**src/rtl/uart_tx_ctrl.sv**
```systemverilog
// UART transmit frame controller: sequences start, data (via external serializer),
// optional parity and stop bit(s), and drives the TX line from the state register.
module uart_tx_ctrl #(
    parameter int DATA_WIDTH = 8,
    parameter int STOP_BITS  = 1
) (
    input  logic                  CLK,
    input  logic                  RST,
    input  logic                  Data_Valid,
    input  logic [DATA_WIDTH-1:0] P_DATA,
    input  logic                  PAR_EN,
    input  logic                  PAR_TYP,
    input  logic                  ser_done,
    input  logic                  ser_data,
    output logic                  ser_en,
    output logic                  busy,
    output logic                  TX_OUT,
    output logic                  frame_done
);

    localparam int SCW = (STOP_BITS > 1) ? $clog2(STOP_BITS) : 1;
    localparam logic [SCW-1:0] STOP_LAST = SCW'(STOP_BITS - 1);

    typedef enum logic [2:0] {
        IDLE   = 3'd0,
        START  = 3'd1,
        DATA   = 3'd2,
        PARITY = 3'd3,
        STOP   = 3'd4
    } state_e;

    state_e         state_q, state_d;
    logic           par_bit_q, par_bit_d;
    logic           par_en_q, par_en_d;
    logic [SCW-1:0] stop_cnt_q, stop_cnt_d;

    always_ff @(posedge CLK or negedge RST) begin
        if (!RST) begin
            state_q    <= IDLE;
            par_bit_q  <= 1'b0;
            par_en_q   <= 1'b0;
            stop_cnt_q <= '0;
        end else begin
            state_q    <= state_d;
            par_bit_q  <= par_bit_d;
            par_en_q   <= par_en_d;
            stop_cnt_q <= stop_cnt_d;
        end
    end

    always_comb begin
        state_d    = state_q;
        par_bit_d  = par_bit_q;
        par_en_d   = par_en_q;
        stop_cnt_d = stop_cnt_q;
        TX_OUT     = 1'b1;
        busy       = 1'b0;
        ser_en     = 1'b0;
        frame_done = 1'b0;

        case (state_q)
            IDLE: begin
                // Frame config is captured only here, so mid-frame changes never leak in.
                if (Data_Valid) begin
                    state_d    = START;
                    par_bit_d  = (^P_DATA) ^ PAR_TYP;
                    par_en_d   = PAR_EN;
                    stop_cnt_d = '0;
                end
            end
            START: begin
                TX_OUT  = 1'b0;
                busy    = 1'b1;
                state_d = DATA;
            end
            DATA: begin
                TX_OUT = ser_data;
                busy   = 1'b1;
                ser_en = 1'b1;
                if (ser_done) begin
                    state_d = par_en_q ? PARITY : STOP;
                end
            end
            PARITY: begin
                TX_OUT  = par_bit_q;
                busy    = 1'b1;
                state_d = STOP;
            end
            STOP: begin
                busy       = 1'b1;
                stop_cnt_d = stop_cnt_q + SCW'(1);
                if (stop_cnt_q == STOP_LAST) begin
                    frame_done = 1'b1;
                    state_d    = IDLE;
                end
            end
            default: state_d = IDLE;
        endcase
    end

endmodule

```
**config.mk**
```make
export PLATFORM = asap7
export DESIGN_NAME = uart_tx_ctrl
export DESIGN_NICKNAME = d
export VERILOG_FILES = /design/src/rtl/uart_tx_ctrl.sv
export SDC_FILE = /design/constraint.sdc
export NUM_CORES = 1
export LEC_CHECK = 0
export ABC_AREA = 1
export BUFFER_PORTS_ARGS = -buffer_cell BUFx2_ASAP7_75t_R
export CAP_MARGIN = 20
export CORE_UTILIZATION = 48
export CORNER = WC
export CTS_BUF_LIST = BUFx4_ASAP7_75t_R BUFx8_ASAP7_75t_R
export CTS_CLUSTER_DIAMETER = 8
export DETAILED_ROUTE_END_ITERATION = 12
export GPL_ROUTABILITY_DRIVEN = 0
export PLACE_DENSITY_LB_ADDON = 0.2
export SLEW_MARGIN = 5
export SYNTH_ARGS = -nofsm -noshare
export SYNTH_HDL_FRONTEND = slang
export SYNTH_SLANG_ARGS = --single-unit
```
**constraint.sdc**
```tcl
# times in ps, capacitances in fF
create_clock -name CLK -period 280 [get_ports CLK]
set_clock_uncertainty 5 [all_clocks]
set_input_delay 70 -clock CLK [delete_from_list [all_inputs] [get_ports CLK]]
set_output_delay 70 -clock CLK [all_outputs]
set_load 5 [all_outputs]
```
==> results by group, run 1 <==
Outcome
  • Status: complete, but fails checks
  • Failing checks: negative setup slack

STA
  • Fmax: 2.535 GHz
  • Final Max Slew Viols: 0
  • Final period util: 140.9%
  • Max-slew headroom: 74.50%
  • Setup ws final: -114.4 ps
  • Fin Hold WS: 19.05 ps
  • RSZ-0062 raised after global routing: yes
  • Setup TNS: -713.5 ps
  • Worst slew pin tran: 81.60 ps
  • Tmin final: 394.4 ps
  • Setup Viol. Count Final: 10
  • Final Hold Vio Count: 0

Placed design
  • Placed Instances: 121
  • Buffers on Ports: 18
  • Pre-CTS setup slack: -53.72 ps
  • Post-DP HPWL: 119.9 um

Floorplanning
  • Core Area: 16.84 um^2
  • Initial core utilization: 49.96%
  • Row count: 15
  • Die Y-Extent: 6.186 um
  • Die width: 6.186 um
  • I/O Pins: 19
  • Area of the die: 38.27 um^2

Logic synthesis
  • Ys Warns: 1
  • Post-synthesis cell area: 8.413 um^2
  • Area share of the largest cell type after synthesis: 27.04%
  • Yosys reg bits: 6
  • Avg Inst Size Synth: 0.1315 um^2
  • Post-synthesis sequential area ratio: 27.04%
  • Yosys cell types: 26
  • Synth area leaders: DFFASRHQNx1, XOR2x2, OAI21x1
  • Cell taking the most area after synthesis: DFFASRHQNx1
  • Syn Inst Count: 64

Hold path
  • Hold WC Path Type: in2async

Cells and area
  • # nets final: 117
  • Sequential cell area: 2.274 um^2
  • Layout area overhead: 50.25%
  • Proportion of layout cells with a drive suffix above 1: 49.00%
  • Footprint of the multi-input gates: 5.584 um^2
  • Final non-filler cell total: 130
  • Ant diodes: 0
  • Fillers: 90

Clock network
  • TritonCTS buffer count: 3
  • Htree depth: 1
  • Clk slew on worst S/H paths: 17 ps
  • CTS Sinks: 6
  • CTS tree: done
  • Clock Latency Late Sink: 64 ps
  • CTS Buffer Depth: 2
  • Root buf cell: BUFx4

Detailed routing
  • Drt drc: 0
  • Drt pass-1 iters: 4
  • Total wire length: 154 um
  • 1st-iter DRT viols: 21
  • Vias: 660
  • Vias per std cell: 5.077
  • DR WL/cell: 1.185 um
  • Post-DRT Antenna Nets: 0

Critical path
  • Critical-path cell list: AO21x1 > AO221x2 > BUFx6f
  • Worst setup EP type: primary output
  • CP max-delay cell: DFFASRHQNx1
  • Crit path DAT: 319 ps
  • Critical path class: reg2out
  • Worst setup SP type: register
  • Top delay family on crit path: flip-flops
  • Bufs and invs on worst path: 1
  • Slowest cell delay on critical path: 117 ps
  • Max Fanout on Critical Path: 5
  • Critical Path RT: 205 ps

Global routing
  • Largest net degree at the start of global routing: 7
  • M4 GRT Util: 4.333%
  • First-pass GRT wire length: 259 um
  • Busiest grt layer: M2
  • M3 GRT Util: 10.79%
  • Vias in the first global route: 672
  • Grt ovf: 0
  • M2 usage: 11.02%
  • Gr usage total: 5.878%

Power
  • Pwr Density: 16710 nW/um^2
  • Peak VDD IR: 6.299 mV
  • Final total power: 211.3 uW
  • LEAKAGE: 138.1 nW

Run
  • MaxCap Viol Count: 0
Yosys cell counts:
cell type,number
TIEHIx1,1
AND2x2,1
OA21x2,1
XNOR2x2,1
NAND3x2,1
INVx4,1
NAND2x1,6
OAI21x1,6
XOR2x2,5
AND3x1,2
INVx2,1
NAND3x1,3
AOI211x1,1
XNOR2x1,1
AOI21x1,2
OR3x1,2
BUFx4f,1
NAND2x2,1
DFFASRHQNx1,6
AO221x1,1
NOR3x1,1
OR3x2,1
AND2x4,1
INVx1,10
AO21x1,4
NOR2x1,3
worst reg2reg max path: stages, from the launching register on:
cell	delay, ps
DFFASRHQNx1	117
AND2x4	50
BUFx6f	28
INVx4	12
OR3x1	37
BUFx3	39
OA21x2	32
registers in the layout, summed over array words and instances, names as in the netlist:
name,flops
par_en_q,1
state_q,3
stop_cnt_q,1
par_bit_q,1
layer usage:
metal / wire (um) / share of wire [%]
M7: 0 / 0
M6: 0 / 0
M5: 9 / 5.8
M4: 19 / 12
M3: 74 / 48
M2: 51 / 33
what timing repair did:
| item | CTS | global route |
|---|---|---|
| endpoints found under the hold margin | 6 | 0 |
| resized for setup | 22 | 5 |
| pin swaps | 7 | 2 |
| hold buffers | 1 | 0 |
| endpoints found under the setup margin | 10 | 10 |
| gates cloned | 0 | 0 |
| setup buffers | 4 | 2 |
metrics by stage:
| step | utilization, % | area, um^2 |
|---|---|---|
| after floorplan | - | 8.690 |
| after detailed placement | 65.89 | 11.10 |
| after global placement | 65.89 | 11.10 |
| final | 75.06 | 12.64 |
| after global routing | 75.06 | 12.64 |
| after CTS | 74.20 | 12.50 |
cell families after synthesis:
family / Yosys count / synth area share [%]
and+or+nand+nor: 22 / 30.33
buffers and inverters: 13 / 8.319
other: 1 / 0.5199
DFF: 6 / 27.04
xor gates and xnor gates: 7 / 13.52
AOI/OAI and AO/OA: 15 / 20.28
cell type report:
cell class	instances	area share, %
tie	6	2.076
timing repair buffer	29	21.80
tap	30	6.920
sequential	6	17.99
inverter	12	4.614
clock buffer	3	2.422
multi-input combinational	44	44.18
path summary, 6_finish.rpt:
check	depth (start not counted)	startpoint	to	slack, ps
max	3	state_q[0]	TX_OUT	-114
max in group asynchronous	2	RST	state_q[1]	238
min reg2reg	2	par_en_q	par_en_q	101
min	2	RST	par_en_q	19
min in group CLK	2	PAR_EN	par_en_q	38
max reg2reg	6	state_q[0]	par_en_q	-69
where the power goes:
part / leakage, nW / switching [mW] / internal [mW]
Sequential: 13.8 / 0.00933 / 0.0330
Clock: 4.95 / 0.00687 / 0.0149
Combinational: 119 / 0.0683 / 0.0787
placed cells by master (no fill, tap or decap), types with 2 or more instances in the layout:
cell	count
NAND3x1	3
INVx1	10
NAND2x1	5
NAND2x2	2
AO21x1	4
AOI21x1	2
BUFx4	3
BUFx3	4
DFFASRHQNx1	6
BUFx2	17
OR3x1	2
XOR2x2	5
OAI21x1	6
TIEHIx1	6
NOR2x1	3
BUFx6f	8
Power figures use the tool's default switching activity.
==> run 2: changes to the inputs <==
ABC_AREA = not set   (was 1)
BUFFER_PORTS_ARGS = -buffer_cell BUFx4_ASAP7_75t_R   (was -buffer_cell BUFx2_ASAP7_75t_R)
CORE_AREA = 1 1 5.1 5.3   (was not set)
CORE_UTILIZATION = not set   (was 48)
DIE_AREA = 0 0 6.1 6.3   (was not set)
==> results by group, run 2 <==
Outcome
  • Status: complete, but fails checks (unchanged)
  • Failing checks: negative setup slack (unchanged)

Cells and area
  • Final non-filler cell total: 117 (was 130)
  • Layout area overhead: 63.71% (was 50.25%)
  • Max reg flops: 3 (unchanged)
  • Most frequent cells in the layout: BUFx4, BUFx2, BUFx3 (was BUFx2, INVx1, BUFx6f)
  • Fin util: 68.98% (was 75.06%)
  • Footprint of the multi-input gates: 4.010 um^2 (was 5.584 um^2)
  • Sequential cell area: 2.274 um^2 (unchanged)
  • # nets final: 104 (was 117)
  • Fillers: 85 (was 90)
  • Largest Register: state_q (unchanged)
  • Ant diodes: 0 (unchanged)
  • Proportion of layout cells with a drive suffix above 1: 59.77% (was 49.00%)
  • Most common cell after layout, fill and taps aside: BUFx4 (was BUFx2)

Detailed routing
  • Vias: 543 (was 660)
  • DR WL/cell: 1.111 um (was 1.185 um)
  • WL M2: 45 um (was 51 um)
  • Post-DRT Antenna Nets: 0 (unchanged)
  • Total wire length: 130 um (was 154 um)
  • M3 Routed Length: 64 um (was 74 um)
  • Drt drc: 0 (unchanged)
  • Vias per std cell: 4.641 (was 5.077)
  • M4 wire length: 12 um (was 19 um)
  • Drt pass-1 iters: 2 (was 4)
  • 1st-iter DRT viols: 6 (was 21)

Critical path
  • Crit path DAT: 318 ps (was 319 ps)
  • Worst setup SP type: register (unchanged)
  • Worst setup path start: state_q[0] (unchanged)
  • Max Fanout on Critical Path: 3 (was 5)
  • Reg2reg end: state_q[2] (was par_en_q)
  • Worst setup EP type: primary output (unchanged)
  • Worst Reg-to-Reg Cells: 6 (unchanged)
  • Critical Path RT: 205 ps (about the same)
  • Critical path class: reg2out (unchanged)
  • R2R Path Start: state_q[1] (was state_q[0])
  • Reg-to-reg setup timing slack: -57 ps (was -69 ps)

Floorplanning
  • Initial core utilization: 42.14% (was 49.96%)
  • I/O Pins: 19 (unchanged)
  • Row count: 15 (unchanged)
  • Die width: 6.100 um (was 6.186 um)
  • Die Y-Extent: 6.300 um (was 6.186 um)
  • Core Area: 16.40 um^2 (was 16.84 um^2)
  • Area of the die: 38.43 um^2 (was 38.27 um^2)

Clock network
  • CTS tree: done (unchanged)
  • CTS Buffer Depth: 2 (unchanged)
  • CTS Sinks: 6 (unchanged)
  • Clk slew on worst S/H paths: 18 ps (was 17 ps)
  • Root buf cell: BUFx4 (unchanged)
  • Htree depth: 1 (unchanged)
  • Clock Latency Late Sink: 64 ps (about the same)
  • TritonCTS buffer count: 3 (unchanged)

Global routing
  • Grt ovf: 0 (unchanged)
  • First-pass GRT wire length: 220 um (was 259 um)
  • Largest net degree at the start of global routing: 7 (unchanged)
  • Gr usage total: 4.661% (was 5.878%)
  • Vias in the first global route: 547 (was 672)

STA
  • Worst slew pin tran: 86.76 ps (was 81.60 ps)
  • Final Max Slew Viols: 0 (unchanged)
  • Setup ws final: -112.8 ps (was -114.4 ps)
  • Fmax: 2.546 GHz (was 2.535 GHz)
  • Tmin final: 392.8 ps (was 394.4 ps)
  • Setup TNS: -658.3 ps (was -713.5 ps)
  • Setup Viol. Count Final: 9 (was 10)
  • Final Hold Vio Count: 0 (unchanged)
  • Final period util: 140.3% (was 140.9%)
  • RSZ-0062 raised after global routing: yes (unchanged)
  • Max-slew headroom: 72.89% (was 74.50%)

Logic synthesis
  • Cell taking the most area after synthesis: DFFASRHQNx1 (unchanged)
  • Area share of the largest cell type after synthesis: 32.91% (was 27.04%)
  • Synth area leaders: DFFASRHQNx1, XNOR2x2, AO21x1 (was DFFASRHQNx1, XOR2x2, OAI21x1)
  • Top_reg_cell synth: DFFASRHQNx1 (unchanged)
  • Post-synthesis cell area: 6.911 um^2 (was 8.413 um^2)
  • Yosys reg bits: 6 (unchanged)
  • Synth cell count leaders: AO21x1, DFFASRHQNx1, INVx1 (was INVx1, DFFASRHQNx1, NAND2x1, OAI21x1, XOR2x2)
  • Avg Inst Size Synth: 0.1382 um^2 (was 0.1315 um^2)
  • Synth async-reset ratio: 100.0% (unchanged)
  • Yosys cell types: 20 (was 26)
  • Post-synthesis sequential area ratio: 32.91% (was 27.04%)
  • Ys Warns: 1 (unchanged)
  • Syn Inst Count: 50 (was 64)

Placed design
  • Buffers on Ports: 18 (unchanged)
  • Pre-CTS setup slack: -55.86 ps (was -53.72 ps)
  • Post-DP HPWL: 108.8 um (was 119.9 um)
  • Placed Instances: 109 (was 121)

Power
  • Cell Int Power: 122.2 uW (was 126.7 uW)
  • Switching power: 71.68 uW (was 84.47 uW)
  • Pwr Density: 17150 nW/um^2 (was 16710 nW/um^2)
  • Sw Share: 36.94% (was 39.98%)
  • Reg power frac: 20.0% (was 20.1%)
  • Comb power frac: 68.8% (was 69.6%)
  • Peak VDD IR: 7.168 mV (was 6.299 mV)
  • Clk pwr share: 11.2% (was 10.3%)
  • LEAKAGE: 129.5 nW (was 138.1 nW)

Hold path
  • Hold WC Path Type: in2async (unchanged)

Run
  • MaxCap Viol Count: 0 (unchanged)
## run 2: worst max-delay path by stage
stage / endpoint / slack, ps / cells after the start
after floorplan: state_q[2] / -22 / 6
after detailed placement: TX_OUT / -56 / 5
after global routing: TX_OUT / -122 / 5
after global placement: TX_OUT / -54 / 5
after CTS: TX_OUT / -113 / 5
final: TX_OUT / -113 / 5
## run 2: cell families after synthesis
family                 after synthesis  synth area share (%)
AND/OR/NAND/NOR                     13                 17.72
AO/OA/AOI/OAI                       11                 16.67
buffers and inverters               10                 10.55
XOR/XNOR                             9                 21.52
flip-flops                           6                 32.91
other                                1                0.6329
## run 2: layout make-up
type	instances	share of cell area [%]
sequential	6	20.10
multi-input combinational	33	35.44
timing repair buffer	33	28.99
tap	30	7.732
tie	6	2.320
clock buffer	3	2.706
inverter	6	2.706
## run 2: repair_timing
item | in CTS | in global routing
gates resized for setup | 17 | 4
hold buffers | 1 | 0
setup endpoints to repair | 9 | 10
pin swaps | 5 | 4
setup buffers | 2 | 3
endpoints found under the hold margin | 3 | 0
## run 2: per-layer routing
| metal | vias up | track usage (%) | share of wire (%) |
|---|---|---|---|
| M4 | 15 | 2.867 | 9.2 |
| M3 | 32 | 8.544 | 49 |
| M2 | 271 | 8.763 | 35 |
| M6 | 0 | 0 | 0 |
| M7 | - | 0 | 0 |
| M5 | 0 | 2.938 | 6.9 |
| M1 | 225 | - | - |
## run 2: worst max-delay path: stages, from the launching register on
cell and delay [ps]:
DFFASRHQNx1 101, BUFx3 43, OR3x1 42, AND3x1 28
INVx2 13, BUFx6f 26
## run 2: power by group through the flow
stage	clock [mW]	sequential (mW)	combinational, mW
after CTS	0.0218	0.0389	0.131
after floorplan	0	0.0362	0.0889
after detailed placement	0	0.0392	0.115
final	0.0217	0.0388	0.134
after global placement	0	0.0389	0.114
after global routing	0.0228	0.0397	0.139
## run 2: per-stage QoR
stage / total power [mW] / instance area [um^2] / hold slack [ps]
floorplan: 0.1251 / 7.305 / 36.75
global placement: 0.1529 / 10.29 / 68.06
detailed placement: 0.1537 / 10.29 / 68.32
CTS: 0.1915 / 11.15 / 21.66
global route: 0.2012 / 11.31 / 19.82
finish: 0.1940 / 11.31 / 21.49
==> run 3: changes to the inputs <==
BUFFER_PORTS_ARGS = not set   (was -buffer_cell BUFx4_ASAP7_75t_R)
CORE_AREA = not set   (was 1 1 5.1 5.3)
CORE_UTILIZATION = 30   (was not set)
DIE_AREA = not set   (was 0 0 6.1 6.3)
DONT_BUFFER_PORTS = 1   (was not set)
==> results by group, run 3 (synthesis gave the netlist of run 2 again) <==
STA
  • Final Hold Vio Count: 0 (unchanged)
  • Tmin final: 372.4 ps (was 392.8 ps)
  • Fin Hold WS: 7.886 ps (was 21.49 ps)
  • Setup ws final: -92.43 ps (was -112.8 ps)
  • Worst slew pin tran: 68.85 ps (was 86.76 ps)
  • Max-slew headroom: 78.48% (was 72.89%)
  • Setup TNS: -437.0 ps (was -658.3 ps)
  • Final Max Slew Viols: 0 (unchanged)
  • RSZ-0062 raised after global routing: yes (unchanged)
  • Final period util: 133.0% (was 140.3%)
  • Fmax: 2.685 GHz (was 2.546 GHz)
  • Setup Viol. Count Final: 10 (was 9)

Critical path
  • Worst setup SP type: register (unchanged)
  • Reg-to-reg setup timing slack: -33 ps (was -57 ps)
  • R2R Path Start: state_q[1] (unchanged)
  • Top delay family on crit path: flip-flops (unchanged)
  • Bufs and invs on worst path: 1 (was 3)
  • Crit path DAT: 297 ps (was 318 ps)
  • CP max-delay cell: DFFASRHQNx1 (unchanged)
  • Max Fanout on Critical Path: 7 (was 3)
  • Worst setup path start: state_q[1] (was state_q[0])
  • Critical-path cell list: BUFx6f > NAND2x1 > XNOR2x2 (was BUFx3 > OR3x1 > AND3x1 > INVx2 > BUFx6f)
  • Worst Reg-to-Reg Cells: 6 (unchanged)
  • Critical path class: reg2out (unchanged)
  • Slowest cell delay on critical path: 90 ps (was 101 ps)
  • Critical Path RT: 205 ps (about the same)
  • Worst setup EP type: primary output (unchanged)
  • Crit path depth: 3 (was 5)
  • Reg2reg end: state_q[2] (unchanged)

Cells and area
  • Layout area overhead: 34.81% (was 63.71%)
  • Most common cell after layout, fill and taps aside: BUFx2 (was BUFx4)
  • Proportion of layout cells with a drive suffix above 1: 48.53% (was 59.77%)
  • # nets final: 85 (was 104)
  • Ant diodes: 0 (unchanged)
  • Max reg flops: 3 (unchanged)
  • Largest Register: state_q (unchanged)
  • Most frequent cells in the layout: BUFx2, AO21x1, DFFASRHQNx1, TIEHIx1, XNOR2x2 (was BUFx4, BUFx2, BUFx3)

Run
  • MaxCap Viol Count: 0 (unchanged)

Hold path
  • Hold Startpoint: PAR_EN
  • Hold WC Path Type: in2reg (was in2async)
  • Hold Path Stages: 1
  • Worst Hold Path EP: par_en_q

Power
  • Pwr Density: 17570 nW/um^2 (was 17150 nW/um^2)
  • LEAKAGE: 87.11 nW (was 129.5 nW)
  • Peak VDD IR: 4.252 mV (was 7.168 mV)

Clock network
  • Htree depth: 1 (unchanged)
  • CTS tree: done (unchanged)
  • Root buf cell: BUFx4 (unchanged)
  • CTS Buffer Depth: 2 (unchanged)
  • CTS Sinks: 6 (unchanged)
  • Clock Latency Late Sink: 63 ps (was 64 ps)
  • Clk slew on worst S/H paths: 16 ps (was 18 ps)
  • TritonCTS buffer count: 3 (unchanged)

Floorplanning
  • Initial core utilization: 31.68% (was 42.14%)
  • Die width: 6.799 um (was 6.100 um)
  • Core Area: 21.81 um^2 (was 16.40 um^2)
  • Die Y-Extent: 6.799 um (was 6.300 um)
  • Row count: 17 (was 15)
  • I/O Pins: 19 (unchanged)
  • Area of the die: 46.23 um^2 (was 38.43 um^2)

Placed design
  • Buffers on Ports: 0 (was 18)
  • Post-DP HPWL: 94.40 um (was 108.8 um)

Detailed routing
  • Vias: 456 (was 543)
  • Vias per std cell: 4.471 (was 4.641)
  • DR WL/cell: 1.049 um (was 1.111 um)
  • Drt pass-1 iters: 2 (unchanged)
  • Total wire length: 107 um (was 130 um)
  • Drt drc: 0 (unchanged)
  • 1st-iter DRT viols: 4 (was 6)
  • Post-DRT Antenna Nets: 0 (unchanged)

Outcome
  • Failing checks: negative setup slack (unchanged)
  • Status: complete, but fails checks (unchanged)

Global routing
  • Gr usage total: 3.307% (was 4.661%)
  • Grt ovf: 0 (unchanged)
  • Vias in the first global route: 490 (was 547)
  • Largest net degree at the start of global routing: 8 (was 7)
  • First-pass GRT wire length: 178 um (was 220 um)
[run 3: cell types whose count changed in the layout (fill, tap and decap cells not counted), sizes merged]
| cell | before | now |
|---|---|---|
| BUF | 36 | 17 |
[run 3: final cells by class]
| cell class | instances | area, um^2 |
|---|---|---|
| Multi-Input combinational cell | 33 | 4.010 |
| Tie cell | 6 | 0.2624 |
| Clock buffer | 3 | 0.3062 |
| Fill cell | 108 | 12.50 |
| Sequential cell | 6 | 2.274 |
| Tap cell | 34 | 0.9914 |
| Timing Repair Buffer | 14 | 1.166 |
| Inverter | 6 | 0.3062 |
[run 3: worst max path at each step]
stage | end | slack [ps]
CTS | busy | -92
detailed placement | frame_done | -26
global placement | frame_done | -26
finish | busy | -92
global route | busy | -98
floorplan | state_q[2] | -22
[run 3: repair_timing]
action,4_1_cts,5_1_grt
setup buffers,2,1
gates resized for setup,4,2
endpoints found under the setup margin,9,10
pin swaps,2,2
hold buffers,2,0
endpoints found under the hold margin,6,0
[run 3: where the power goes]
part	switching [mW]	total, mW	internal, mW
clock network	0.00623	0.0212	0.0149
registers	0.00643	0.0369	0.0305
logic	0.0524	0.106	0.0531
total	0.0651	0.164	0.0985
[run 3: per-layer routing]
metal,wire length (um),vias to the layer above,global-route usage (%)
M4,13,14,3.432
M6,0,0,0
M3,47,23,5.818
M1,-,186,-
M7,0,-,0
M2,36,233,5.469
M5,9,0,1.854
[run 3: through the flow]
stage	power, mW	std cells	setup WS (ps)	cell area (um^2)	utilization, %
final	0.1637	102	-92.43	9.317	42.71
after global placement	0.1365	95	-25.52	8.631	39.57
after floorplan	0.1251	55	-22.46	7.305	-
after CTS	0.1640	102	-92.16	9.287	42.58
after detailed placement	0.1363	95	-25.52	8.631	39.57
after global routing	0.1704	102	-97.90	9.317	42.71
